--- src/rtl/aos_sr_app_guard.sv ---
// Per-app SoftReg guard: forwards requests and guarantees exactly one response per accepted read.
// Substitutes a synthetic response when the app is disabled or times out, and drops late app responses.
package aos_sr_pkg;
  typedef struct packed {
    logic        valid;
    logic        isWrite;
    logic [31:0] addr;
    logic [63:0] data;
  } SoftRegReq;

  typedef struct packed {
    logic        valid;
    logic [63:0] data;
  } SoftRegResp;
endpackage

module aos_sr_app_guard
  import aos_sr_pkg::*;
#(
  parameter int          MAX_OUTSTANDING = 4,
  parameter int          TIMEOUT_CYCLES  = 1024,
  parameter logic [63:0] TIMEOUT_DATA    = 64'hDEAD_DEAD_DEAD_DEAD,
  parameter logic [63:0] DISABLED_DATA   = 64'hD15A_B1ED_D15A_B1ED,
  parameter int          CNT_WIDTH       = 16
) (
  input  logic                 clk,
  input  logic                 rst,
  input  logic                 app_enable,
  input  SoftRegReq            sr_req_in,
  output SoftRegReq            sr_req_to_app,
  input  SoftRegResp           sr_resp_from_app,
  output SoftRegResp           sr_resp_out,
  output logic [CNT_WIDTH-1:0] timeout_count,
  output logic [CNT_WIDTH-1:0] spurious_count,
  output logic                 overflow_err,
  output logic                 busy
);
  localparam int PW = $clog2(MAX_OUTSTANDING);
  localparam int TW = $clog2(TIMEOUT_CYCLES);

  logic [MAX_OUTSTANDING-1:0] fwd_q, fwd_d;
  logic [PW-1:0]              rd_ptr_q, rd_ptr_d, wr_ptr_q, wr_ptr_d;
  logic [PW:0]                count_q, count_d, nfwd0_q, nfwd0_d;
  logic [MAX_OUTSTANDING-1:0] stale_q, stale_d;
  logic [TW-1:0]              timer_q, timer_d;
  logic [CNT_WIDTH-1:0]       tmo_cnt_q, tmo_cnt_d, spur_cnt_q, spur_cnt_d;
  logic                       ovf_q, ovf_d;
  SoftRegReq                  req_q, req_d;
  SoftRegResp                 resp_q, resp_d;

  logic head_fwd, q_empty, q_full, app_v, stale_drop, fwd_resp, spur;
  logic synth_dis, synth_tmo, pop, stale_inc, rd_req, wr_fwd, push, push_fwd;

  always_comb begin
    head_fwd   = fwd_q[rd_ptr_q];
    q_empty    = (count_q == '0);
    q_full     = (count_q == (PW+1)'(MAX_OUTSTANDING));
    app_v      = sr_resp_from_app.valid;
    stale_drop = app_v && (stale_q != '0);
    fwd_resp   = app_v && !stale_drop && !q_empty && head_fwd;
    spur       = app_v && !stale_drop && !fwd_resp;
    // Disabled takes precedence over timeout when both would apply.
    synth_dis  = !fwd_resp && !q_empty && (!head_fwd || !app_enable);
    synth_tmo  = !fwd_resp && !q_empty && head_fwd && app_enable &&
                 (timer_q == TW'(TIMEOUT_CYCLES - 1));
    pop        = fwd_resp || synth_dis || synth_tmo;
    stale_inc  = (synth_dis && head_fwd) || synth_tmo;

    rd_req   = sr_req_in.valid && !sr_req_in.isWrite;
    wr_fwd   = sr_req_in.valid && sr_req_in.isWrite && app_enable;
    push     = rd_req && !(q_full && !pop);
    // A forwarded read must never overtake a pending unforwarded one.
    push_fwd = app_enable && (nfwd0_q == '0);

    fwd_d = fwd_q;
    if (push) fwd_d[wr_ptr_q] = push_fwd;
    wr_ptr_d = wr_ptr_q + PW'(push);
    rd_ptr_d = rd_ptr_q + PW'(pop);
    count_d  = count_q + (PW+1)'(push) - (PW+1)'(pop);
    nfwd0_d  = nfwd0_q + (PW+1)'(push && !push_fwd) - (PW+1)'(pop && !head_fwd);

    stale_d = stale_q;
    if (stale_inc && !stale_drop && !(&stale_q)) stale_d = stale_q + MAX_OUTSTANDING'(1);
    else if (stale_drop && !stale_inc)           stale_d = stale_q - MAX_OUTSTANDING'(1);

    timer_d = timer_q;
    if (pop || q_empty)            timer_d = '0;
    else if (head_fwd && app_enable) timer_d = timer_q + TW'(1);

    tmo_cnt_d  = (synth_tmo && !(&tmo_cnt_q)) ? tmo_cnt_q + CNT_WIDTH'(1) : tmo_cnt_q;
    spur_cnt_d = (spur && !(&spur_cnt_q)) ? spur_cnt_q + CNT_WIDTH'(1) : spur_cnt_q;
    ovf_d      = ovf_q || (rd_req && !push);

    req_d = '0;
    if (wr_fwd || (push && push_fwd)) req_d = sr_req_in;

    resp_d = '0;
    resp_d.valid = pop;
    if (fwd_resp)       resp_d.data = sr_resp_from_app.data;
    else if (synth_dis) resp_d.data = DISABLED_DATA;
    else if (synth_tmo) resp_d.data = TIMEOUT_DATA;
  end

  always_ff @(posedge clk) begin
    if (rst) begin
      fwd_q      <= '0;
      rd_ptr_q   <= '0;
      wr_ptr_q   <= '0;
      count_q    <= '0;
      nfwd0_q    <= '0;
      stale_q    <= '0;
      timer_q    <= '0;
      tmo_cnt_q  <= '0;
      spur_cnt_q <= '0;
      ovf_q      <= 1'b0;
      req_q      <= '0;
      resp_q     <= '0;
    end else begin
      fwd_q      <= fwd_d;
      rd_ptr_q   <= rd_ptr_d;
      wr_ptr_q   <= wr_ptr_d;
      count_q    <= count_d;
      nfwd0_q    <= nfwd0_d;
      stale_q    <= stale_d;
      timer_q    <= timer_d;
      tmo_cnt_q  <= tmo_cnt_d;
      spur_cnt_q <= spur_cnt_d;
      ovf_q      <= ovf_d;
      req_q      <= req_d;
      resp_q     <= resp_d;
    end
  end

  assign sr_req_to_app  = req_q;
  assign sr_resp_out    = resp_q;
  assign timeout_count  = tmo_cnt_q;
  assign spurious_count = spur_cnt_q;
  assign overflow_err   = ovf_q;
  assign busy           = (count_q != '0);
endmodule

--- config.mk ---
export PLATFORM = asap7
export DESIGN_NAME = aos_sr_app_guard
export DESIGN_NICKNAME = d
export VERILOG_FILES = /design/src/rtl/aos_sr_app_guard.sv
export SDC_FILE = /design/constraint.sdc
export NUM_CORES = 1
export LEC_CHECK = 0
export BUFFER_PORTS_ARGS = -buffer_cell BUFx4_ASAP7_75t_R
export CAP_MARGIN = 20
export CORE_UTILIZATION = 35
export CORNER = BC
export DETAILED_ROUTE_END_ITERATION = 12
export GPL_ROUTABILITY_DRIVEN = 0
export PLACE_DENSITY = 0.63
export SYNTH_ARGS = -nofsm -noshare
export SYNTH_HDL_FRONTEND = slang
export SYNTH_SLANG_ARGS = --single-unit
--- constraint.sdc ---
# times in ps, capacitances in fF
create_clock -name clk -period 810 [get_ports clk]
set_input_delay 81 -clock clk [delete_from_list [all_inputs] [get_ports clk]]
set_output_delay 81 -clock clk [all_outputs]
set_load 5 [all_outputs]
==> flow_metrics.env, run 1 <==
export IMPL_final_fill_count=1660
export IMPL_clock_tree_htree_level_count=1
export IMPL_cts_buffers_inserted=26
export IMPL_share_of_the_yosys_chip_area_belonging_to_registers_pct=54.4
export IMPL_drt_pass1_iter_count=4
export IMPL_synth_ff_type="DFFHQNx1"
export IMPL_standard_cell_rows=68
export IMPL_post_place_cells=1349
export IMPL_track_usage_pct=7.88
export IMPL_grt_start_max_net_pins=105
export IMPL_post_synth_cell_area_avg_um2=0.134
export IMPL_m4_wirelength_um=379
export IMPL_hpwl_um=2140
export IMPL_syn_cell_area_um2=120
export IMPL_fin_crit_sh_pct=53.7
export IMPL_fin_worst_hold_slack_ps=22.5
export IMPL_post_synthesis_compound_gate_area_fraction_pct=11.8
export IMPL_die_area_um2=421
export IMPL_cts_sinks=224
export IMPL_ys_seq_elements=224
export IMPL_post_synth_inst_count=893
export IMPL_grt_setup_unrepaired="no"
export IMPL_path_class="reg2reg"
export IMPL_wire_length_of_the_first_global_routing_pass_um=4330
export IMPL_fin_util_pct=48.5
export IMPL_die_ht_um=20.5
export IMPL_timing_slew_headroom_pct=29.4
export IMPL_worst_ir_drop_vdd_mv=1.92
export IMPL_final_cells=1397
export IMPL_remaining_drc_errors=0
export IMPL_yosys_warnings=1
export IMPL_synth_comb_area_leader="simple AND/OR/NAND/NOR gates"
export IMPL_report_final_slew_viol_count=0
export IMPL_crit_path_end_kind="register"
export IMPL_cts_resized=0
export IMPL_hold_buffers=0
export IMPL_synth_simple_gate_area_share_pct=19.0
export IMPL_yosys_area_top_type="DFFHQNx1"
export IMPL_clock_tree_buffer_depth=3
export IMPL_port_buffer_count=362
export IMPL_static_leakage_power_nw=108
export IMPL_worstHoldEndpoint="sr_req_to_app[37]"
export IMPL_avgRoutedWirePerCell_um=2.00
export IMPL_ctsRootBufferMaster="BUFx4"
export IMPL_wl_m2_um=1020
export IMPL_stage_delay_of_the_slowest_cell_on_the_critical_path_ps=92
export IMPL_viasPerCell=6.12
export IMPL_cp_data_required_time_ps=872
export IMPL_worst_path_max_delay_cell="AOI211x1"
export IMPL_antenna_cells_inserted=0
export IMPL_synth_cells_most_frequent="225 x INVx1, 224 x DFFHQNx1, 89 x AND3x1"
export IMPL_die_width_um=20.5
export IMPL_whs_path_depth=2
export IMPL_placeableCoreArea_um2=339
export IMPL_r2r_end="stale_q[3]"
export IMPL_drt_antenna_violating_nets=0
export IMPL_layout_drive_gt1_share_pct=44.3
export IMPL_clk_pin_slew_worst_paths_ps=13
export IMPL_worstRegToRegCells=12
export IMPL_syn2layout_area_growth_pct=37.0
export IMPL_setup_violations=0
export IMPL_io_pins=363
export IMPL_m3_length_um=1140
export IMPL_worstSkewPairLatency_ps=73
export IMPL_worstHoldStart="sr_req_in[37]"
export IMPL_clock_skew_final_ps=5.50
export IMPL_rr_startpoint="rd_ptr_q[0]"
export IMPL_worst_r2r_setup_slack_ps=375
export IMPL_initial_utilization_pct=35.4
export IMPL_outcome="finished clean"
export IMPL_postSynth_asyncResetShare_pct=0
export IMPL_critical_path_startpoint_type="register"
export IMPL_drt_initial_drc_count=175
export IMPL_postcts_setup_bufs=0
export IMPL_first_global_vias=8194
export IMPL_synth_net_count=1063
export IMPL_fin_nets=1411
export IMPL_finalHoldViolations=0
export IMPL_max_cap_violations=0
export IMPL_timing_critical_path_arrival_ps=497
export IMPL_synth_xor_area_share_pct=2.54
export IMPL_critical_path_peak_fanout=26
export IMPL_synth_fa_ha_area_share_pct=0.680
export IMPL_netlist_area_leader_share_pct=54.4
export IMPL_yosys_top_cells_area="DFFHQNx1 54%, INVx1 8.2%, AND3x1 6.5%"
export IMPL_power_density_nw_per_um2=8240
export IMPL_finalCriticalPeriod_ps=435
export IMPL_hold_path_class="in2reg"
export IMPL_post_layout_total_power_mw=1.35
export IMPL_grt_remaining_overflow=0
export IMPL_detailed_route_wire_length_um=2790
export IMPL_timing_critical_path_cells="NAND2x1 > OA21x2 > AO22x1 > AOI211x1 > NAND3x1 > FAx1 > INVx1 > FAx1 > INVx1 > AOI211x1 > OR3x1 > AOI21x1"
export IMPL_vias=8555
export IMPL_tightest_slew_ps=226
export IMPL_setup_total_negative_slack_ps=0
export IMPL_yosys_cell_types_count=34
export IMPL_cts_tree="built"
export IMPL_max_freq_mhz=2300
export IMPL_synth_most_common_cell="INVx1"
## layer usage
| layer | GRT usage, % | part of all wire, % | vias up |
|---|---|---|---|
| M3 | 14.1 | 41 | 630 |
| M5 | 4.24 | 9.0 | 4 |
| M6 | 0 | 0 | 4 |
| M2 | 16.6 | 36 | 4199 |
| M4 | 4.18 | 14 | 228 |
| M7 | 0 | 0 | - |
| M1 | - | - | 3490 |
## critical path, delay by kind of cell (launching register included)
family	cells	cell delay (ps)
AO/OA/AOI/OAI	5	156
adder cells (fa/ha/maj)	2	41
buffers and inverters	2	31
flip-flops	1	56
AND/OR/NAND/NOR	3	134
## per-stage QoR
step           instance area, um2  worst slack [ps]
2_1_floorplan                 120               486
3_3_place_gp                  157               350
3_5_place_dp                  157               349
4_1_cts                       165               374
5_1_grt                       165               349
6_report                      165               375
## cell type report
cell class / instances / area (um2) / share of cell area, %
Clock inverter: 3 / 0.219 / 0.133
Tap cell: 136 / 3.97 / 2.41
Clock buffer: 45 / 7.12 / 4.33
Inverter: 225 / 9.86 / 5.99
Timing Repair Buffer: 364 / 37.2 / 22.6
Multi-Input combinational cell: 400 / 40.9 / 24.8
Sequential cell: 224 / 65.3 / 39.7
## flip-flops by register name, indices dropped and copies added, names as in the netlist
signal and flops:
stale_q 4, wr_ptr_q 2, count_q 3, timeout_count 16, rd_ptr_q 2, spurious_count 16, sr_req_to_app 98, sr_resp_out 65
timer_q 10, nfwd0_q 3, fwd_q 4, overflow_err 1
## where the power goes
part           internal, mW  total, mW  switching [mW]
clock network         0.220      0.375           0.155
logic                 0.211      0.439           0.228
registers             0.515      0.540          0.0251
total                 0.946       1.35           0.409
## placed cells by master (no fill, tap or decap), types with 12 or more instances in the layout
cell type / count
INVx1: 224
OR3x1: 26
OA211x2: 16
AND3x2: 29
OA21x2: 30
BUFx8: 24
AND3x1: 89
BUFx4f: 14
NAND2x1: 15
DFFHQNx1: 224
OR2x2: 12
BUFx4: 365
XNOR2x2: 15
OR4x1: 13
AND2x2: 35
OAI21x1: 18
AO21x1: 48
## how the worst max path moves through the flow
stage | slack, ps | end | from | cells after the start
CTS | 374 | stale_q[3] | rd_ptr_q[0] | 12
global placement | 350 | stale_q[3] | app_enable | 12
finish | 375 | stale_q[3] | rd_ptr_q[0] | 12
detailed placement | 349 | stale_q[3] | app_enable | 12
global route | 349 | stale_q[3] | rd_ptr_q[0] | 12
floorplan | 486 | stale_q[3] | app_enable | 11
## kinds of logic (layout without fill, tap and decap cells)
kind of cell,Yosys count,after routing
AO/OA/AOI/OAI,130,130
XOR/XNOR,19,19
adder cells (fa/ha/maj),4,4
buffers and inverters,269,637
flip-flops,224,224
AND/OR/NAND/NOR,247,247
(Power assumes the default switching activity.)
==> inputs of run 2 (changes only) <==
--- a/config.mk
+++ b/config.mk
@@ -5,13 +5,14 @@
 export SDC_FILE = /design/constraint.sdc
 export NUM_CORES = 1
 export LEC_CHECK = 0
+export ABC_AREA = 1
 export BUFFER_PORTS_ARGS = -buffer_cell BUFx4_ASAP7_75t_R
 export CAP_MARGIN = 20
 export CORE_UTILIZATION = 35
 export CORNER = BC
 export DETAILED_ROUTE_END_ITERATION = 12
 export GPL_ROUTABILITY_DRIVEN = 0
-export PLACE_DENSITY = 0.63
+export PLACE_DENSITY = 0.65
 export SYNTH_ARGS = -nofsm -noshare
 export SYNTH_HDL_FRONTEND = slang
 export SYNTH_SLANG_ARGS = --single-unit
==> constraint.sdc (replaced) <==
# times in ps, capacitances in fF
create_clock -name clk -period 380 [get_ports clk]
set_input_delay 38 -clock clk [delete_from_list [all_inputs] [get_ports clk]]
set_output_delay 38 -clock clk [all_outputs]
set_load 5 [all_outputs]
==> flow_metrics.env, run 2 <==
export IMPL_outcome="finished clean"
export IMPL_io_pins=363
export IMPL_port_buffer_count=362
export IMPL_die_area_um2=432
export IMPL_postcts_setup_bufs=0
export IMPL_r2r_end="sr_req_to_app[36]"
export IMPL_report_final_slew_viol_count=0
export IMPL_placeableCoreArea_um2=349
export IMPL_synth_cells_most_frequent="237 x INVx1, 224 x DFFHQNx1, 106 x AND3x1"
export IMPL_postSynth_asyncResetShare_pct=0
export IMPL_worstRegToRegCells=12
export IMPL_number_of_flip_flops_in_the_largest_register=98
export IMPL_cts_tree="built"
export IMPL_hpwl_um=2130
export IMPL_die_width_um=20.8
export IMPL_yosys_top_cells_area="DFFHQNx1 53%, INVx1 8.4%, AND3x1 7.5%"
export IMPL_worst_ir_drop_vdd_mv=4.07
export IMPL_avgRoutedWirePerCell_um=1.80
export IMPL_critPathCapture="sr_req_to_app[36]"
export IMPL_layout_cells_most_common="BUFx2"
export IMPL_drt_pass1_iter_count=4
export IMPL_max_freq_mhz=2940
export IMPL_critical_path_startpoint_type="register"
export IMPL_syn2layout_area_growth_pct=60.7
export IMPL_clock_skew_final_ps=6.97
export IMPL_crit_path_end_kind="register"
export IMPL_worstSkewPairLatency_ps=74
export IMPL_share_of_the_yosys_chip_area_belonging_to_registers_pct=52.9
export IMPL_timing_slew_headroom_pct=25.0
export IMPL_max_cap_violations=0
export IMPL_post_layout_total_power_mw=2.91
export IMPL_first_global_vias=10279
export IMPL_grt_setup_unrepaired="no"
export IMPL_clk_pin_slew_worst_paths_ps=12
export IMPL_most_common_layout_cells="417 x BUFx2, 365 x BUFx4, 236 x INVx1, 224 x DFFHQNx1, 106 x AND3x1"
export IMPL_ys_seq_elements=224
export IMPL_hold_path_class="in2reg"
export IMPL_tightest_slew_ps=240
export IMPL_vias=10781
export IMPL_viasPerCell=5.77
export IMPL_fin_nets=1882
export IMPL_grt_remaining_overflow=0
export IMPL_yosys_area_top_type="DFFHQNx1"
export IMPL_yosys_warnings=1
export IMPL_setup_violations=0
export IMPL_multi_input_area_um2=44.1
export IMPL_clock_tree_buffer_depth=3
export IMPL_die_ht_um=20.8
export IMPL_grt_start_max_net_pins=108
export IMPL_path_class="reg2reg"
export IMPL_final_fill_count=1620
export IMPL_finalHoldViolations=0
export IMPL_register_area_um2=65.3
export IMPL_synth_net_count=1119
export IMPL_clock_tree_htree_level_count=1
export IMPL_drt_initial_drc_count=145
export IMPL_track_usage_pct=8.84
export IMPL_critical_path_peak_fanout=74
export IMPL_rr_startpoint="rd_ptr_q[0]"
export IMPL_standard_cell_rows=69
export IMPL_cp_data_required_time_ps=448
export IMPL_synth_ff_type="DFFHQNx1"
export IMPL_post_synth_inst_count=949
export IMPL_whs_path_depth=4
export IMPL_initial_utilization_pct=35.3
export IMPL_ctsRootBufferMaster="BUFx4"
export IMPL_timing_critical_path_from="rd_ptr_q[0]"
export IMPL_cts_sinks=224
export IMPL_syn_cell_area_um2=123
export IMPL_antenna_cells_inserted=0
export IMPL_cts_resized=0
export IMPL_detailed_route_wire_length_um=3360
export IMPL_worst_r2r_setup_slack_ps=40
export IMPL_yosys_cell_types_count=30
export IMPL_static_leakage_power_nw=128
export IMPL_layout_drive_gt1_share_pct=53.0
export IMPL_hold_buffers=293
export IMPL_finalCriticalPeriod_ps=340
export IMPL_cts_buffers_inserted=26
export IMPL_drt_antenna_violating_nets=0
export IMPL_wire_length_of_the_first_global_routing_pass_um=5000
export IMPL_timing_critical_path_arrival_ps=408
export IMPL_synth_most_common_cell="INVx1"
export IMPL_fin_crit_sh_pct=89.6
export IMPL_post_synth_cell_area_avg_um2=0.130
export IMPL_netlist_area_leader_share_pct=52.9
export IMPL_remaining_drc_errors=0
export IMPL_power_density_nw_per_um2=14700
export IMPL_setup_total_negative_slack_ps=0
[run 2: where the power goes]
| part | switching (mW) | internal [mW] | leakage, nW | total (mW) |
|---|---|---|---|---|
| registers | 0.0572 | 1.09 | 36.6 | 1.14 |
| logic | 0.534 | 0.473 | 85.5 | 1.01 |
| clock network | 0.318 | 0.445 | 5.74 | 0.763 |
[run 2: how the worst min path moves through the flow]
| stage | start | slack [ps] | endpoint |
|---|---|---|---|
| final | sr_req_in[29] | 4 | sr_req_to_app[29] |
| after global routing | sr_req_in[21] | -0.5 | sr_req_to_app[21] |
| after CTS | sr_resp_from_app[40] | -19 | sr_resp_out[40] |
| after detailed placement | spurious_count[14] | 36 | spurious_count[14] |
| after global placement | spurious_count[14] | 36 | spurious_count[14] |
| after floorplan | timeout_count[14] | 35 | timeout_count[14] |
[run 2: layout make-up]
| cell class | instances | area share, % |
|---|---|---|
| timing repair buffer | 777 | 34.0 |
| tap | 138 | 2.03 |
| multi-input combinational | 444 | 22.3 |
| inverter | 239 | 5.30 |
| sequential | 224 | 33.0 |
| clock buffer | 45 | 3.42 |
[run 2: cell families after synthesis]
kind of cell | after synthesis | share of synthesized area [%]
buffers and inverters | 281 | 11.3
flip-flops | 224 | 52.9
AO/OA/AOI/OAI | 145 | 12.5
AND/OR/NAND/NOR | 288 | 21.7
adder cells (fa/ha/maj) | 4 | 0.662
XOR/XNOR | 7 | 0.910
[run 2: worst max-delay path: stages, from the launching register on]
cell	delay [ps]
DFFHQNx1	66
NOR2x2	18
INVx1	11
AOI21x1	13
NOR2x2	16
OAI21x1	17
NOR2x1	17
AOI21x1	23
AOI21x1	28
AO21x2	22
BUFx6f	25
AND3x1	30
BUFx2	15
[run 2: per-stage QoR]
step | setup WS (ps) | instance area (um2) | instances | hold slack [ps] | util, %
final | 39.7 | 198 | 1867 | 4.30 | 56.8
after CTS | 46.3 | 190 | 1753 | -19.5 | 54.4
after global routing | 32.2 | 198 | 1867 | -0.535 | 56.8
after detailed placement | 47.1 | 162 | 1415 | 36.2 | 46.3
after floorplan | 29.5 | 123 | 949 | 35.1 | -
after global placement | 52.5 | 162 | 1415 | 36.1 | 46.3
[run 2: per-layer routing]
layer,share of wire (%),track usage [%],vias up,routed length [um]
M4,10,3.20,265,342
M7,0,0,-,0
M2,33,17.8,5420,1120
M6,0,0,2,0
M3,49,18.4,662,1650
M5,7.4,3.86,4,248
M1,-,-,4428,-
==> inputs of run 3 (changes only) <==
--- a/config.mk
+++ b/config.mk
@@ -8,11 +8,13 @@
 export ABC_AREA = 1
 export BUFFER_PORTS_ARGS = -buffer_cell BUFx4_ASAP7_75t_R
 export CAP_MARGIN = 20
-export CORE_UTILIZATION = 35
+export CELL_PAD_IN_SITES_DETAIL_PLACEMENT = 1
+export CELL_PAD_IN_SITES_GLOBAL_PLACEMENT = 2
+export CORE_UTILIZATION = 28
 export CORNER = BC
 export DETAILED_ROUTE_END_ITERATION = 12
 export GPL_ROUTABILITY_DRIVEN = 0
-export PLACE_DENSITY = 0.65
+export PLACE_DENSITY = 0.8
 export SYNTH_ARGS = -nofsm -noshare
 export SYNTH_HDL_FRONTEND = slang
 export SYNTH_SLANG_ARGS = --single-unit
==> flow_metrics.env, run 3 (synthesized netlist as in run 2, its figures left out) <==
export IMPL_worst_ir_drop_vdd_mv=5.20
export IMPL_power_density_nw_per_um2=14900
export IMPL_static_leakage_power_nw=132
export IMPL_timing_slew_headroom_pct=39.3
export IMPL_fin_crit_sh_pct=90.5
export IMPL_tightest_slew_ps=194
export IMPL_cts_resized=0
export IMPL_clock_tree_buffer_depth=3
export IMPL_clock_tree_htree_level_count=1
export IMPL_drt_initial_drc_count=177
export IMPL_max_freq_mhz=2910
export IMPL_critical_path_startpoint_type="register"
export IMPL_number_of_flip_flops_in_the_largest_register=98
export IMPL_most_common_layout_cells="467 x BUFx2, 365 x BUFx4, 236 x INVx1, 224 x DFFHQNx1, 106 x AND3x1"
export IMPL_grt_setup_unrepaired="no"
export IMPL_vias=11167
export IMPL_clk_pin_slew_worst_paths_ps=12
export IMPL_fin_util_pct=46.7
export IMPL_finalCriticalPeriod_ps=344
export IMPL_die_area_um2=528
export IMPL_cp_data_required_time_ps=449
export IMPL_first_global_vias=10678
export IMPL_drt_pass1_iter_count=4
export IMPL_worstSkewPairLatency_ps=77
export IMPL_detailed_route_wire_length_um=4110
export IMPL_wire_length_of_the_first_global_routing_pass_um=5780
export IMPL_placeableCoreArea_um2=436
export IMPL_finalHoldViolations=0
export IMPL_critical_path_peak_fanout=29
export IMPL_crit_path_end_kind="register"
export IMPL_hold_path_class="in2reg"
export IMPL_viasPerCell=5.76
export IMPL_ctsRootBufferMaster="BUFx4"
export IMPL_drt_antenna_violating_nets=0
export IMPL_standard_cell_rows=77
export IMPL_port_buffer_count=362
export IMPL_setup_total_negative_slack_ps=0
export IMPL_max_cap_violations=0
export IMPL_remaining_drc_errors=0
export IMPL_initial_utilization_pct=28.3
export IMPL_timing_critical_path_arrival_ps=413
export IMPL_avgRoutedWirePerCell_um=2.12
export IMPL_clock_skew_final_ps=6.44
export IMPL_layout_drive_gt1_share_pct=54.5
export IMPL_setup_violations=0
export IMPL_grt_remaining_overflow=0
export IMPL_syn2layout_area_growth_pct=64.8
export IMPL_die_width_um=23.0
export IMPL_cts_sinks=224
export IMPL_track_usage_pct=8.57
export IMPL_layout_cells_most_common="BUFx2"
export IMPL_antenna_cells_inserted=0
export IMPL_report_final_slew_viol_count=0
export IMPL_fin_nets=1934
export IMPL_io_pins=363
export IMPL_timing_final_ws_setup_ps=36.1
export IMPL_cts_buffers_inserted=28
export IMPL_outcome="finished clean"
export IMPL_die_ht_um=23.0
export IMPL_path_class="reg2reg"
export IMPL_cts_tree="built"
export IMPL_fin_worst_hold_slack_ps=5.97
export IMPL_hpwl_um=2430
export IMPL_grt_start_max_net_pins=101
export IMPL_place_worst_setup_slack_ps=46.4
-- run 3: routing by layer --
| layer | GRT usage [%] | wire (um) |
|---|---|---|
| M5 | 3.90 | 303 |
| M7 | 0 | 0 |
| M6 | 0 | 0 |
| M2 | 16.4 | 1380 |
| M4 | 2.90 | 328 |
| M3 | 18.5 | 2090 |
-- run 3: layout make-up --
| type | instances | area, um2 |
|---|---|---|
| sequential | 224 | 65.3 |
| fill | 2942 | 232 |
| tap | 154 | 4.49 |
| multi-input combinational | 444 | 44.1 |
| clock inverter | 1 | 0.102 |
| inverter | 239 | 10.5 |
| timing repair buffer | 827 | 71.2 |
| clock buffer | 49 | 7.55 |
-- run 3: what timing repair did --
item | in CTS | in global routing
endpoints found under the hold margin | 177 | 74
hold buffers | 297 | 159
setup buffers | 0 | 0
-- run 3: path summary, 6_finish.rpt --
check        slack, ps            startpoint  cells after the start                  to
max                 36           rd_ptr_q[0]                     12   sr_req_to_app[59]
min                  6  sr_resp_from_app[25]                      4     sr_resp_out[25]
max reg2reg         36           rd_ptr_q[0]                     12   sr_req_to_app[59]
min reg2reg         37    spurious_count[14]                      1  spurious_count[14]
-- run 3: power by group --
part           total, mW  internal (mW)  leakage [nW]  switching [mW]
Combinational       1.04          0.493          89.3           0.548
Sequential          1.15           1.09          36.6          0.0596
Clock              0.846          0.503          6.54           0.342
-- run 3: per-stage QoR --
| step | cells | total power, mW | cell area [um2] |
|---|---|---|---|
| 2_1_floorplan | 949 | 1.83 | 123 |
| 3_3_place_gp | 1432 | 2.09 | 162 |
| 3_5_place_dp | 1432 | 2.09 | 162 |
| 4_1_cts | 1779 | 2.98 | 192 |
| 5_1_grt | 1938 | 3.12 | 203 |
| 6_report | 1938 | 3.03 | 203 |
-- run 3: worst max-delay path: stages, from the launching register on --
cell	delay (ps)
DFFHQNx1	63
NAND2x2	21
INVx1	13
NOR2x2	12
NOR2x2	15
OAI21x1	20
NOR2x1	17
AOI21x1	29
AOI21x1	23
AO21x2	44
BUFx6f	32
AND3x1	17
BUFx2	14
